File: src/rtl/dsp_inverse_pkg.sv
// rtl/dsp_inverse_pkg.sv - shared types and width helpers for dsp_inverse
package dsp_inverse_pkg;

    typedef enum logic [1:0] {
        IDLE = 2'd0,
        DIV  = 2'd1,
        DONE = 2'd2
    } state_e;

    localparam logic MODE_ADD = 1'b0;
    localparam logic MODE_MUL = 1'b1;

    localparam int DEFAULT_DATA_WIDTH = 4;

    function automatic int op_width(input int dw);
        return dw / 2;
    endfunction

    function automatic int cnt_width(input int dw);
        return $clog2(dw);
    endfunction

endpackage

File: src/rtl/dsp_inverse_divstep.sv
// rtl/dsp_inverse_divstep.sv - one combinational restoring-division step
module dsp_inverse_divstep #(
    parameter int OW = 2
) (
    input  logic [OW:0]   rem_i,
    input  logic          bit_i,
    input  logic [OW-1:0] divisor_i,
    output logic [OW:0]   rem_o,
    output logic          q_o
);

    logic [OW+1:0] shifted;
    logic [OW:0]   trial;

    // The incoming remainder is always below the divisor, so the difference fits in OW+1 bits.
    assign shifted = {rem_i, bit_i};
    assign q_o     = (shifted >= {2'b00, divisor_i});
    assign trial   = shifted[OW:0] - {1'b0, divisor_i};
    assign rem_o   = q_o ? trial : shifted[OW:0];

endmodule

File: src/rtl/dsp_inverse.sv
// rtl/dsp_inverse.sv - iterative inverse of the DSP block (optional remainder via DSP_INVERSE_REM_EN)
module dsp_inverse
    import dsp_inverse_pkg::*;
#(
    parameter int DATA_WIDTH = DEFAULT_DATA_WIDTH
) (
    input  logic                    clk,
    input  logic                    rst_n,
    input  logic                    in_valid,
    output logic                    in_ready,
    input  logic [DATA_WIDTH-1:0]   out_in,
    input  logic [DATA_WIDTH/2-1:0] b,
    input  logic                    m,
    output logic                    out_valid,
    input  logic                    out_ready,
    output logic [DATA_WIDTH/2-1:0] a,
    output logic                    ovf,
    output logic                    err
`ifdef DSP_INVERSE_REM_EN
    ,
    output logic [DATA_WIDTH/2-1:0] rem
`endif
);

    localparam int DW = DATA_WIDTH;
    localparam int OW = op_width(DATA_WIDTH);
    localparam int CW = cnt_width(DATA_WIDTH);

    state_e        state_q, state_d;
    logic [DW-1:0] opnd_q, opnd_d;
    logic [OW-1:0] dvs_q, dvs_d;
    logic [DW-1:0] quot_q, quot_d;
    logic [OW:0]   prem_q, prem_d;
    logic [CW-1:0] cnt_q, cnt_d;
    logic [OW-1:0] a_q, a_d;
    logic          ovf_q, ovf_d;
    logic          err_q, err_d;
`ifdef DSP_INVERSE_REM_EN
    logic [OW-1:0] rem_q, rem_d;
`endif

    logic          accept;
    logic [DW:0]   diff;
    logic [OW:0]   step_rem;
    logic          step_q;
    logic [DW-1:0] quot_fin;

    assign in_ready  = (state_q == IDLE);
    assign out_valid = (state_q == DONE);
    assign accept    = in_valid & in_ready;
    assign diff      = {1'b0, out_in} - (DW+1)'(b);

    dsp_inverse_divstep #(.OW(OW)) u_divstep (
        .rem_i     (prem_q),
        .bit_i     (opnd_q[cnt_q]),
        .divisor_i (dvs_q),
        .rem_o     (step_rem),
        .q_o       (step_q)
    );

    always_ff @(posedge clk or negedge rst_n) begin
        if (!rst_n) begin
            state_q <= IDLE;
            opnd_q  <= '0;
            dvs_q   <= '0;
            quot_q  <= '0;
            prem_q  <= '0;
            cnt_q   <= '0;
            a_q     <= '0;
            ovf_q   <= 1'b0;
            err_q   <= 1'b0;
`ifdef DSP_INVERSE_REM_EN
            rem_q   <= '0;
`endif
        end else begin
            state_q <= state_d;
            opnd_q  <= opnd_d;
            dvs_q   <= dvs_d;
            quot_q  <= quot_d;
            prem_q  <= prem_d;
            cnt_q   <= cnt_d;
            a_q     <= a_d;
            ovf_q   <= ovf_d;
            err_q   <= err_d;
`ifdef DSP_INVERSE_REM_EN
            rem_q   <= rem_d;
`endif
        end
    end

    always_comb begin
        state_d  = state_q;
        opnd_d   = opnd_q;
        dvs_d    = dvs_q;
        quot_d   = quot_q;
        prem_d   = prem_q;
        cnt_d    = cnt_q;
        a_d      = a_q;
        ovf_d    = ovf_q;
        err_d    = err_q;
`ifdef DSP_INVERSE_REM_EN
        rem_d    = rem_q;
`endif
        // Quotient bits are deposited MSB first at the position of the current step.
        quot_fin        = quot_q;
        quot_fin[cnt_q] = step_q;

        case (state_q)
            IDLE: begin
                if (accept) begin
                    opnd_d = out_in;
                    dvs_d  = b;
                    if (m == MODE_MUL) begin
                        if (b == '0) begin
                            a_d     = '0;
                            ovf_d   = 1'b0;
                            err_d   = 1'b1;
`ifdef DSP_INVERSE_REM_EN
                            rem_d   = '0;
`endif
                            state_d = DONE;
                        end else begin
                            prem_d  = '0;
                            quot_d  = '0;
                            cnt_d   = CW'(DW - 1);
                            state_d = DIV;
                        end
                    end else begin
                        a_d     = diff[OW-1:0];
                        ovf_d   = diff[DW] | (|diff[DW-1:OW]);
                        err_d   = 1'b0;
`ifdef DSP_INVERSE_REM_EN
                        rem_d   = '0;
`endif
                        state_d = DONE;
                    end
                end
            end
            DIV: begin
                quot_d = quot_fin;
                prem_d = step_rem;
                cnt_d  = cnt_q - 1'b1;
                if (cnt_q == '0) begin
                    cnt_d   = '0;
                    a_d     = quot_fin[OW-1:0];
                    err_d   = 1'b0;
`ifdef DSP_INVERSE_REM_EN
                    rem_d   = step_rem[OW-1:0];
                    ovf_d   = (|quot_fin[DW-1:OW]) | (|step_rem);
`else
                    ovf_d   = |quot_fin[DW-1:OW];
`endif
                    state_d = DONE;
                end
            end
            DONE: begin
                if (out_ready) begin
                    state_d = IDLE;
                end
            end
            default: begin
                state_d = IDLE;
            end
        endcase
    end

    assign a   = a_q;
    assign ovf = ovf_q;
    assign err = err_q;
`ifdef DSP_INVERSE_REM_EN
    assign rem = rem_q;
`endif

endmodule
File: config.mk
export PLATFORM = asap7
export DESIGN_NAME = dsp_inverse
export DESIGN_NICKNAME = d
export VERILOG_FILES = /design/src/rtl/dsp_inverse_pkg.sv /design/src/rtl/dsp_inverse_divstep.sv /design/src/rtl/dsp_inverse.sv
export SDC_FILE = /design/constraint.sdc
export NUM_CORES = 1
export LEC_CHECK = 0
export BUFFER_PORTS_ARGS = -buffer_cell BUFx4_ASAP7_75t_R
export CORE_ASPECT_RATIO = 1.5
export CORE_MARGIN = 1.5
export CORE_UTILIZATION = 62
export CORNER = TC
export CTS_CLUSTER_SIZE = 24
export DETAILED_ROUTE_END_ITERATION = 6
export HOLD_SLACK_MARGIN = 8.0
export PLACE_DENSITY = 0.9
export SYNTH_ARGS = -nofsm -noshare
export SYNTH_HDL_FRONTEND = slang
export SYNTH_HIERARCHICAL = 1
export SYNTH_MINIMUM_KEEP_SIZE = 0
export SYNTH_SLANG_ARGS = --single-unit
File: constraint.sdc
# times in ps, capacitances in fF
create_clock -name clk -period 1105 [get_ports clk]
set_input_delay 55.25 -clock clk [delete_from_list [all_inputs] [get_ports clk]]
set_output_delay 55.25 -clock clk [all_outputs]
set_load 5 [all_outputs]
File: asap7_excerpts/config.mk
# Excerpt of asap7/config.mk
# A value set with ?= is a default, which the design's own settings replace.
export DONT_USE_CELLS          = *x1p*_ASAP7* *xp*_ASAP7*
export DONT_USE_CELLS          += SDF* ICG*
export IO_PLACER_H             ?= M4
export IO_PLACER_V             ?= M5
export PLACE_DENSITY ?= 0.60
export MIN_ROUTING_LAYER       ?= M2
export MIN_CLK_ROUTING_LAYER   ?= M4
export MAX_ROUTING_LAYER       ?= M7
File: asap7_excerpts/tech.lef
# Excerpt of asap7/lef/asap7_tech_1x_201209.lef
LAYER M2
  TYPE ROUTING ;
  DIRECTION HORIZONTAL ;
  WIDTH 0.018 ;
  PITCH 0.045 0.036 ;
END M2
LAYER M3
  TYPE ROUTING ;
  DIRECTION VERTICAL ;
  PITCH 0.036 ;
  WIDTH 0.018 ;
END M3
LAYER M4
  TYPE ROUTING ;
  DIRECTION HORIZONTAL ;
  PITCH 0.048 ;
  WIDTH 0.024 ;
END M4
LAYER M5
  TYPE ROUTING ;
  DIRECTION VERTICAL ;
  PITCH 0.048 ;
  WIDTH 0.024 ;
END M5
LAYER M6
  TYPE ROUTING ;
  DIRECTION HORIZONTAL ;
  PITCH 0.064 ;
  WIDTH 0.032 ;
END M6
LAYER M7
  TYPE ROUTING ;
  DIRECTION VERTICAL ;
  PITCH 0.064 ;
  WIDTH 0.032 ;
  TYPE ROUTING ;
  DIRECTION VERTICAL ;
END M7
# Excerpt of asap7/lef/asap7sc7p5t_28_R_1x_220121a.lef
SITE asap7sc7p5t
  CLASS CORE ;
  SIZE 0.054 BY 0.270 ;
END asap7sc7p5t
File: asap7_excerpts/setRC.tcl
# Excerpt of asap7/setRC.tcl
# kohm/um and fF/um, for estimates until the routed wires are extracted.
set_layer_rc -layer M2 -resistance 4.62311E-02 -capacitance 1.84542E-01
set_layer_rc -layer M3 -resistance 3.63251E-02 -capacitance 1.53955E-01
set_layer_rc -layer M4 -resistance 2.03083E-02 -capacitance 1.89434E-01
set_layer_rc -layer M5 -resistance 1.93005E-02 -capacitance 1.71593E-01
set_layer_rc -layer M6 -resistance 1.18619E-02 -capacitance 1.76146E-01
set_layer_rc -layer M7 -resistance 1.25311E-02 -capacitance 1.47030E-01
set_wire_rc -signal -resistance 3.23151E-02 -capacitance 1.73323E-01
set_wire_rc -clock -resistance 5.13971E-02 -capacitance 1.44549E-01
File: asap7_excerpts/cells.lib
/* Excerpt of the cell library that the flow read, with its values unchanged. It holds, for a
   selection of cell families, the type with the most instances after synthesis. It also covers part
   of the worst setup path after layout. Some of that path's arcs have their delay table, with only
   the index points near the path's slews and loads. Of an arc's conditions, only those that set its
   delay on the path are kept. Units and nominal conditions, the same in each file, are given once.
   Everything else is left out. */
/* asap7/lib/NLDM/asap7sc7p5t_AO_RVT_TT_nldm_211120.lib.gz */
library (asap7sc7p5t_AO_RVT_TT_nldm_211120) {
  delay_model : table_lookup;
  capacitive_load_unit (1,ff);
  leakage_power_unit : "1pW";
  time_unit : "1ps";
  voltage_unit : "1V";
  nom_temperature : 25;
  nom_voltage : 0.7;
  operating_conditions (PVT_0P7V_25C) {
    process : 1;
    temperature : 25;
    voltage : 0.7;
  }
  lu_table_template (delay_template_7x7_x1) {
    variable_1 : input_net_transition;
    variable_2 : total_output_net_capacitance;
  }
  cell (AO21x1_ASAP7_75t_R) {
    area : 0.08748;
    leakage_power () {
      value : 121.333;
    }
    pin (Y) {
      direction : output;
      function : "(A1 * A2) + (B)";
      timing () {
        related_pin : "B";
        timing_sense : positive_unate;
        timing_type : combinational;
        when : "(!A1 * A2)";
        cell_rise (delay_template_7x7_x1) {
          index_1 ("10, 20, 40, 80");
          index_2 ("0.72, 1.44, 2.88");
          values ( \
            "15.5146, 18.6053, 24.4576", \
            "18.483, 21.5831, 27.4473", \
            "22.6296, 25.7789, 31.7062", \
            "28.2606, 31.4882, 37.377" \
          );
        }
      }
    }
    pin (A1) {
      direction : input;
      capacitance : 0.556025;
    }
    pin (A2) {
      direction : input;
      capacitance : 0.57002;
    }
    pin (B) {
      direction : input;
      capacitance : 0.570737;
    }
  }
}
/* asap7/lib/NLDM/asap7sc7p5t_INVBUF_RVT_TT_nldm_220122.lib.gz */
library (asap7sc7p5t_INVBUF_RVT_TT_nldm_211120) {
  lu_table_template (delay_template_7x7_x1) {
    variable_1 : input_net_transition;
    variable_2 : total_output_net_capacitance;
  }
  cell (INVx1_ASAP7_75t_R) {
    area : 0.04374;
    leakage_power () {
      value : 51.1588;
    }
    pin (Y) {
      direction : output;
      function : "!A";
      timing () {
        related_pin : "A";
        timing_sense : negative_unate;
        timing_type : combinational;
        cell_rise (delay_template_7x7_x1) {
          index_1 ("20, 40");
          index_2 ("1.44, 2.88, 5.76");
          values ( \
            "15.2686, 21.1646, 32.4575", \
            "20.6986, 28.2361, 39.9619" \
          );
        }
      }
    }
    pin (A) {
      direction : input;
      capacitance : 0.619928;
    }
  }
}
/* asap7/lib/NLDM/asap7sc7p5t_OA_RVT_TT_nldm_211120.lib.gz */
library (asap7sc7p5t_OA_RVT_TT_nldm_211120) {
  lu_table_template (delay_template_7x7_x1) {
    variable_1 : input_net_transition;
    variable_2 : total_output_net_capacitance;
  }
  cell (OA211x2_ASAP7_75t_R) {
    area : 0.11664;
    pin (Y) {
      direction : output;
      function : "(A1 * B * C) + (A2 * B * C)";
      timing () {
        related_pin : "B";
        timing_sense : positive_unate;
        timing_type : combinational;
        when : "(A1 * !A2 * C)";
        cell_rise (delay_template_7x7_x1) {
          index_1 ("20, 40, 80");
          index_2 ("1.44, 2.88");
          values ( \
            "30.5514, 34.6914", \
            "35.2752, 39.3389", \
            "41.9264, 46.1961" \
          );
        }
      }
    }
    pin (A1) {
      direction : input;
      capacitance : 0.488092;
    }
    pin (A2) {
      direction : input;
      capacitance : 0.516908;
    }
    pin (B) {
      direction : input;
      capacitance : 0.393812;
    }
    pin (C) {
      direction : input;
      capacitance : 0.404454;
    }
  }
}
/* asap7/lib/NLDM/asap7sc7p5t_SEQ_RVT_TT_nldm_220123.lib */
library (asap7sc7p5t_SEQ_RVT_TT_nldm_220123) {
  cell (DFFASRHQNx1_ASAP7_75t_R) {
    area : 0.37908;
    leakage_power () {
      value : 288.555;
    }
    pin (QN) {
      direction : output;
      function : "IQN";
    }
    pin (CLK) {
      direction : input;
      capacitance : 0.462899;
    }
    pin (D) {
      direction : input;
      capacitance : 0.561679;
    }
    pin (RESETN) {
      direction : input;
      capacitance : 0.73979;
    }
    pin (SETN) {
      direction : input;
      capacitance : 1.07945;
    }
    ff (IQN,IQNN) {
      clear : "!SETN";
      clocked_on : "CLK";
      next_state : "!D";
      preset : "!RESETN";
    }
  }
}
/* asap7/lib/NLDM/asap7sc7p5t_SIMPLE_RVT_TT_nldm_211120.lib.gz */
library (asap7sc7p5t_SIMPLE_RVT_TT_nldm_211120) {
  lu_table_template (delay_template_7x7_x1) {
    variable_1 : input_net_transition;
    variable_2 : total_output_net_capacitance;
  }
  cell (AND2x2_ASAP7_75t_R) {
    area : 0.08748;
    pin (Y) {
      direction : output;
      function : "(A * B)";
      timing () {
        related_pin : "B";
        timing_sense : positive_unate;
        timing_type : combinational;
        cell_fall (delay_template_7x7_x1) {
          index_1 ("5, 10, 20, 40");
          index_2 ("1.44, 2.88, 5.76");
          values ( \
            "19.0076, 22.1021, 27.4", \
            "20.6979, 23.8095, 29.1045", \
            "24.3725, 27.4639, 32.7735", \
            "30.8326, 34.0313, 39.3245" \
          );
        }
      }
    }
    pin (A) {
      direction : input;
      capacitance : 0.483326;
    }
    pin (B) {
      direction : input;
      capacitance : 0.526322;
    }
  }
  cell (FAx1_ASAP7_75t_R) {
    area : 0.20412;
    pin (CON) {
      direction : output;
      function : "(!A * !B) + (!A * !CI) + (!B * !CI)";
      timing () {
        related_pin : "A";
        timing_sense : negative_unate;
        timing_type : combinational;
        when : "(B * !CI)";
        cell_rise (delay_template_7x7_x1) {
          index_1 ("10, 20");
          index_2 ("2.88, 5.76");
          values ( \
            "38.1244, 60.7281", \
            "41.0582, 63.6835" \
          );
        }
      }
    }
    pin (SN) {
      direction : output;
      function : "(A * B * !CI) + (A * !B * CI) + (!A * B * CI) + (!A * !B * !CI)";
    }
    pin (A) {
      direction : input;
      capacitance : 1.82696;
    }
    pin (B) {
      direction : input;
      capacitance : 1.99671;
    }
    pin (CI) {
      direction : input;
      capacitance : 1.49446;
    }
  }
  cell (NOR2x1_ASAP7_75t_R) {
    area : 0.08748;
    leakage_power () {
      value : 82.0628;
    }
    pin (Y) {
      direction : output;
      function : "(!A * !B)";
    }
    pin (A) {
      direction : input;
      capacitance : 1.00136;
    }
    pin (B) {
      direction : input;
      capacitance : 1.01718;
    }
  }
}
# Cells and area after synthesis, for the excerpt's cell types
# synth_cells_by_type
lib_cell	n	area_um2
INVx1	23	1.006
DFFASRHQNx1	21	7.961
AO21x1	20	1.750
NOR2x1	8	0.700
AND2x2	7	0.612
OA211x2	3	0.350
FAx1	2	0.408
types not in the excerpt (25)	52	6.328
total	136	19.114

# Slew, load and delay along the final worst setup path
# Extracted parasitics: loads include the wires, and delays are computed at the effective capacitance, not at the whole load.
# layout_launch
path_type	reg-to-reg
launch_clock_arrival_ps	47.0
# layout_path_arcs
lib_cell	arc	edge_in_out	input_wire_delay_ps	input_transition_ps	fanout	load_cap_fF	cell_delay_ps	t_out_ps
DFFASRHQNx1	CLK->QN	rise->fall	0.0	34.1	15	13.48	117.4	164.4
NAND2x1	B->Y	fall->rise	1.2	110.1	1	0.44	24.8	190.4
OA211x2	B->Y	rise->rise	0.0	26.5	1	0.60	29.7	220.1
AO21x1	B->Y	rise->rise	0.0	14.1	1	0.71	16.7	236.8
INVx1	A->Y	rise->fall	0.1	12.0	2	2.09	12.9	249.7
AND2x2	B->Y	fall->fall	0.0	17.2	1	1.87	24.2	274.0
FAx1	A->CON	fall->rise	0.1	11.6	5	5.35	57.9	332.0
NOR3x1	C->Y	rise->fall	0.2	111.7	2	1.34	39.9	372.0
INVx1	A->Y	fall->rise	0.1	38.4	4	2.55	25.8	397.9
OR3x1	C->Y	rise->rise	0.3	31.6	1	0.63	21.4	419.6
AND4x1	D->Y	rise->rise	0.0	11.6	2	1.56	35.4	455.1
AO21x1	B->Y	rise->rise	0.1	23.6	1	1.12	20.9	476.2
OA31x2	A3->Y	rise->rise	0.1	14.8	1	0.60	25.6	501.8
# layout_capture
arrival_ps	501.9
t_required_ps	1137.9
slack_ps	636.0

==> impl_metrics.xml <==
<?xml version="1.0" encoding="UTF-8"?>
<metrics>
  <group name="placement">
    <metric name="placed_area" unit="um^2">22.00</metric>
    <metric name="gp_routability_congestion" unit="">0.5513</metric>
    <metric name="post-place-ws" unit="ps">642.5</metric>
    <metric name="dp_hpwl" unit="um">257.1</metric>
    <metric name="place.port_buffers" unit="">16</metric>
    <metric name="post-place-cells" unit="">213</metric>
  </group>
  <group name="cells_and_area">
    <metric name="final_cell_count_no_fill" unit="">218</metric>
    <metric name="drive_gt1_share" unit="%">27.65</metric>
    <metric name="insertedDiodeCount" unit="">0</metric>
    <metric name="multi_input_logic_area" unit="um^2">8.908</metric>
    <metric name="filler_cell_count" unit="">144</metric>
    <metric name="layout-area-overhead-vs-synth" unit="%">17.01</metric>
    <metric name="sequential_cell_area" unit="um^2">7.961</metric>
    <metric name="fin_util" unit="%">77.01</metric>
    <metric name="fin_area" unit="um^2">22.37</metric>
    <metric name="layout_net_count" unit="">184</metric>
  </group>
  <group name="floorplan">
    <metric name="floorplan.core_area" unit="um^2">29.04</metric>
    <metric name="top_level_ports" unit="">17</metric>
    <metric name="die-width" unit="um">7.533</metric>
    <metric name="initial_core_util" unit="%">65.81</metric>
    <metric name="fp.dieH" unit="um">9.800</metric>
    <metric name="num_rows" unit="">24</metric>
    <metric name="fp.dieArea" unit="um^2">73.82</metric>
  </group>
  <group name="power">
    <metric name="power.ir.vdd_worst" unit="V">0.001537</metric>
    <metric name="power.density" unit="mW/mm^2">5817</metric>
    <metric name="power.static_leakage" unit="nW">13.67</metric>
    <metric name="report.power.total" unit="mW">0.1301</metric>
  </group>
  <group name="sta">
    <metric name="final.setup_skew" unit="ps">4.152</metric>
    <metric name="rsz0062_at_grt" unit="">false</metric>
    <metric name="finalMaxSlewViolations" unit="">0</metric>
    <metric name="layout_setup_ws" unit="ps">636.0</metric>
    <metric name="finalSetupViolations" unit="">0</metric>
    <metric name="achievable-frequency" unit="MHz">2132</metric>
    <metric name="least_margin_pin_slew" unit="ps">133.1</metric>
    <metric name="finalHoldViolations" unit="">0</metric>
    <metric name="layout_min_cycle_time" unit="ps">469.0</metric>
    <metric name="timing.setup.tns" unit="ps">0</metric>
    <metric name="holdWs" unit="ps">23.72</metric>
    <metric name="maxSlewHeadroom" unit="%">58.42</metric>
    <metric name="post-route-period-util" unit="%">42.44</metric>
  </group>
  <group name="cts">
    <metric name="clock_latency" unit="ps">48</metric>
    <metric name="htree_num_levels" unit="">1</metric>
    <metric name="clock_path_buffers" unit="">2</metric>
    <metric name="count_of_instances_resized_after_the_clock_tree_is_built" unit="">0</metric>
    <metric name="cts.root.buffer_cell" unit="">BUFx2</metric>
    <metric name="cts_num_sinks" unit="">21</metric>
    <metric name="worst_setup_hold_path_clk_slew" unit="ps">34</metric>
    <metric name="cts_buffers" unit="">3</metric>
    <metric name="cts_tree" unit="">done</metric>
  </group>
  <group name="global_routing">
    <metric name="wire_length_of_the_first_global_routing_pass" unit="um">513</metric>
    <metric name="grt.overflow.total" unit="">0</metric>
    <metric name="grt_max_degree" unit="">22</metric>
    <metric name="grt_pass1_vias" unit="">1193</metric>
    <metric name="grt_util_all_layers" unit="%">5.438</metric>
  </group>
  <group name="synthesis">
    <metric name="ys_dominant_reg_cell" unit="">DFFASRHQNx1</metric>
    <metric name="synth-warning-count" unit="">33</metric>
    <metric name="synth_top_area_share" unit="%">41.65</metric>
    <metric name="ys_seq_elements" unit="">21</metric>
    <metric name="postSynthAreaPerCell" unit="um^2">0.1405</metric>
    <metric name="syn-cell-area" unit="um^2">19.11</metric>
    <metric name="largest_cells_by_area_after_synthesis" unit="">DFFASRHQNx1, AO21x1, INVx1</metric>
    <metric name="synth_common_cells" unit="">INVx1, DFFASRHQNx1, AO21x1</metric>
    <metric name="yosys.cell_count.top_type" unit="">INVx1</metric>
    <metric name="synth_area_leader_cell" unit="">DFFASRHQNx1</metric>
    <metric name="number_of_different_library_cells_in_the_post_synthesis_netlist" unit="">32</metric>
    <metric name="postSynth.asyncResetShare" unit="%">100.0</metric>
    <metric name="postSynthCellCount" unit="">136</metric>
    <metric name="synth_sequential_area_ratio" unit="%">41.65</metric>
  </group>
  <group name="worst_setup_path">
    <metric name="worstSetupEndpointType" unit="">flip-flop</metric>
    <metric name="cp.arrival" unit="ps">502</metric>
    <metric name="crit_path_start_kind" unit="">flip-flop</metric>
    <metric name="timing.critical_path.cells" unit="">NAND2x1, OA211x2, AO21x1, INVx1, AND2x2, FAx1, NOR3x1, INVx1, OR3x1, AND4x1, AO21x1, OA31x2</metric>
    <metric name="critical_path_s_largest_stage_delay" unit="ps">117</metric>
    <metric name="critPathMaxFanout" unit="">15</metric>
    <metric name="crit_type" unit="">flip-flop to flip-flop</metric>
    <metric name="critical-path-slowest-cell" unit="">DFFASRHQNx1</metric>
    <metric name="cp_data_required_time" unit="ps">1138</metric>
    <metric name="reg2reg_setup_slack" unit="ps">636</metric>
    <metric name="critical_path_buf_inv_count" unit="">2</metric>
    <metric name="critPathTopFamily" unit="">simple AND/OR/NAND/NOR gates</metric>
  </group>
  <group name="drt">
    <metric name="wl_m4" unit="um">32</metric>
    <metric name="avgRoutedWirePerCell" unit="um">1.431</metric>
    <metric name="drt-vias-per-instance" unit="">5.615</metric>
    <metric name="detailedRoute.firstIterationViolations" unit="">29</metric>
    <metric name="dr_wl_m3" unit="um">174</metric>
    <metric name="final_antenna_net_count" unit="">0</metric>
    <metric name="via_count" unit="">1224</metric>
    <metric name="wirelength_m2" unit="um">96</metric>
    <metric name="detail_route.drc_violations" unit="">0</metric>
    <metric name="first_pass_iters" unit="">3</metric>
    <metric name="routed_wirelength" unit="um">312</metric>
  </group>
  <group name="status">
    <metric name="status" unit="">completed</metric>
  </group>
  <group name="worst_hold_path">
    <metric name="hold_class" unit="">input pin to async pin</metric>
  </group>
  <group name="run">
    <metric name="cap_viol_max_count" unit="">0</metric>
  </group>
</metrics>
-- worst paths after layout --
path	from	to	depth (start not counted)
max in group asynchronous	rst_n	cnt_q[0]$_DFFE_PN0P_	2
max	cnt_q[0]$_DFFE_PN0P_	ovf$_DFFE_PN0P_	12
min	rst_n	prem_q[1]$_DFFE_PN0P_	2
min reg2reg	err$_DFFE_PN0P_	err$_DFFE_PN0P_	2
min in group clk	out_in[3]	opnd_q[3]$_DFFE_PN0P_	2
max reg2reg	cnt_q[0]$_DFFE_PN0P_	ovf$_DFFE_PN0P_	12
-- sequential cells by signal (all words and copies together), names as in the netlist --
signal and flops:
prem_q 3, opnd_q 4, quot_q 4, err 1, state_q 2, ovf 1, dvs_q 2, cnt_q 2
a 2
-- cells by family (layout without fill, tap and decap cells) --
family	after synthesis	after routing	synth area share [%]
flops	21	21	41.65
compound gates	45	45	25.71
other cells	1	21	0.2288
fa+ha+maj	2	2	2.136
buf+inv	32	46	11.52
xor+xnor	3	3	2.593
simple gates	32	32	16.17
-- worst reg2reg max path, stage by stage (launching register included) --
cell and delay, ps:
DFFASRHQNx1 117, NAND2x1 26, OA211x2 30, AO21x1 17, INVx1 13, AND2x2 24
FAx1 58, NOR3x1 40, INVx1 26, OR3x1 22, AND4x1 35, AO21x1 21
OA31x2 26
-- layout make-up --
class,instances,area share (%)
well taps,48,6.258
inverters,25,5.280
repair buffers,17,7.627
clock buffers,4,1.304
tie cells,21,4.107
flip-flops and latches,21,35.59
multi-input cells,82,39.83
-- layout by cell type (no fill, tap or decap), types with 4 or more instances in the layout --
cell         count
BUFx4           16
TIEHIx1         21
NAND2x1          6
DFFASRHQNx1     21
OA21x2           4
BUFx2            5
INVx1           23
AND2x2           7
NOR2x1           8
AO32x1           6
AO21x1          20
-- routing by layer --
layer  share of wire [%]  up-vias  GRT usage (%)
M1                     -      491              -
M2                    31      652          9.531
M3                    56       70          12.39
M4                    10       11          1.990
M5                   2.9        0          2.250
M6                     0        0              0
M7                     0        -              0
-- power breakdown --
group | leakage, nW | switching (mW) | total, mW | internal [mW]
clock | 0.273 | 0.00675 | 0.0105 | 0.00370
combinational | 9.88 | 0.0365 | 0.0733 | 0.0368
sequential | 3.52 | 0.0120 | 0.0463 | 0.0343
total | 13.7 | 0.0553 | 0.130 | 0.0748
-- what timing repair did --
action                                 in CTS  in global routing
setup buffers                               0                  0
hold buffers                                0                  1
endpoints found under the hold margin       0                 21
(Power assumes the default switching activity.)
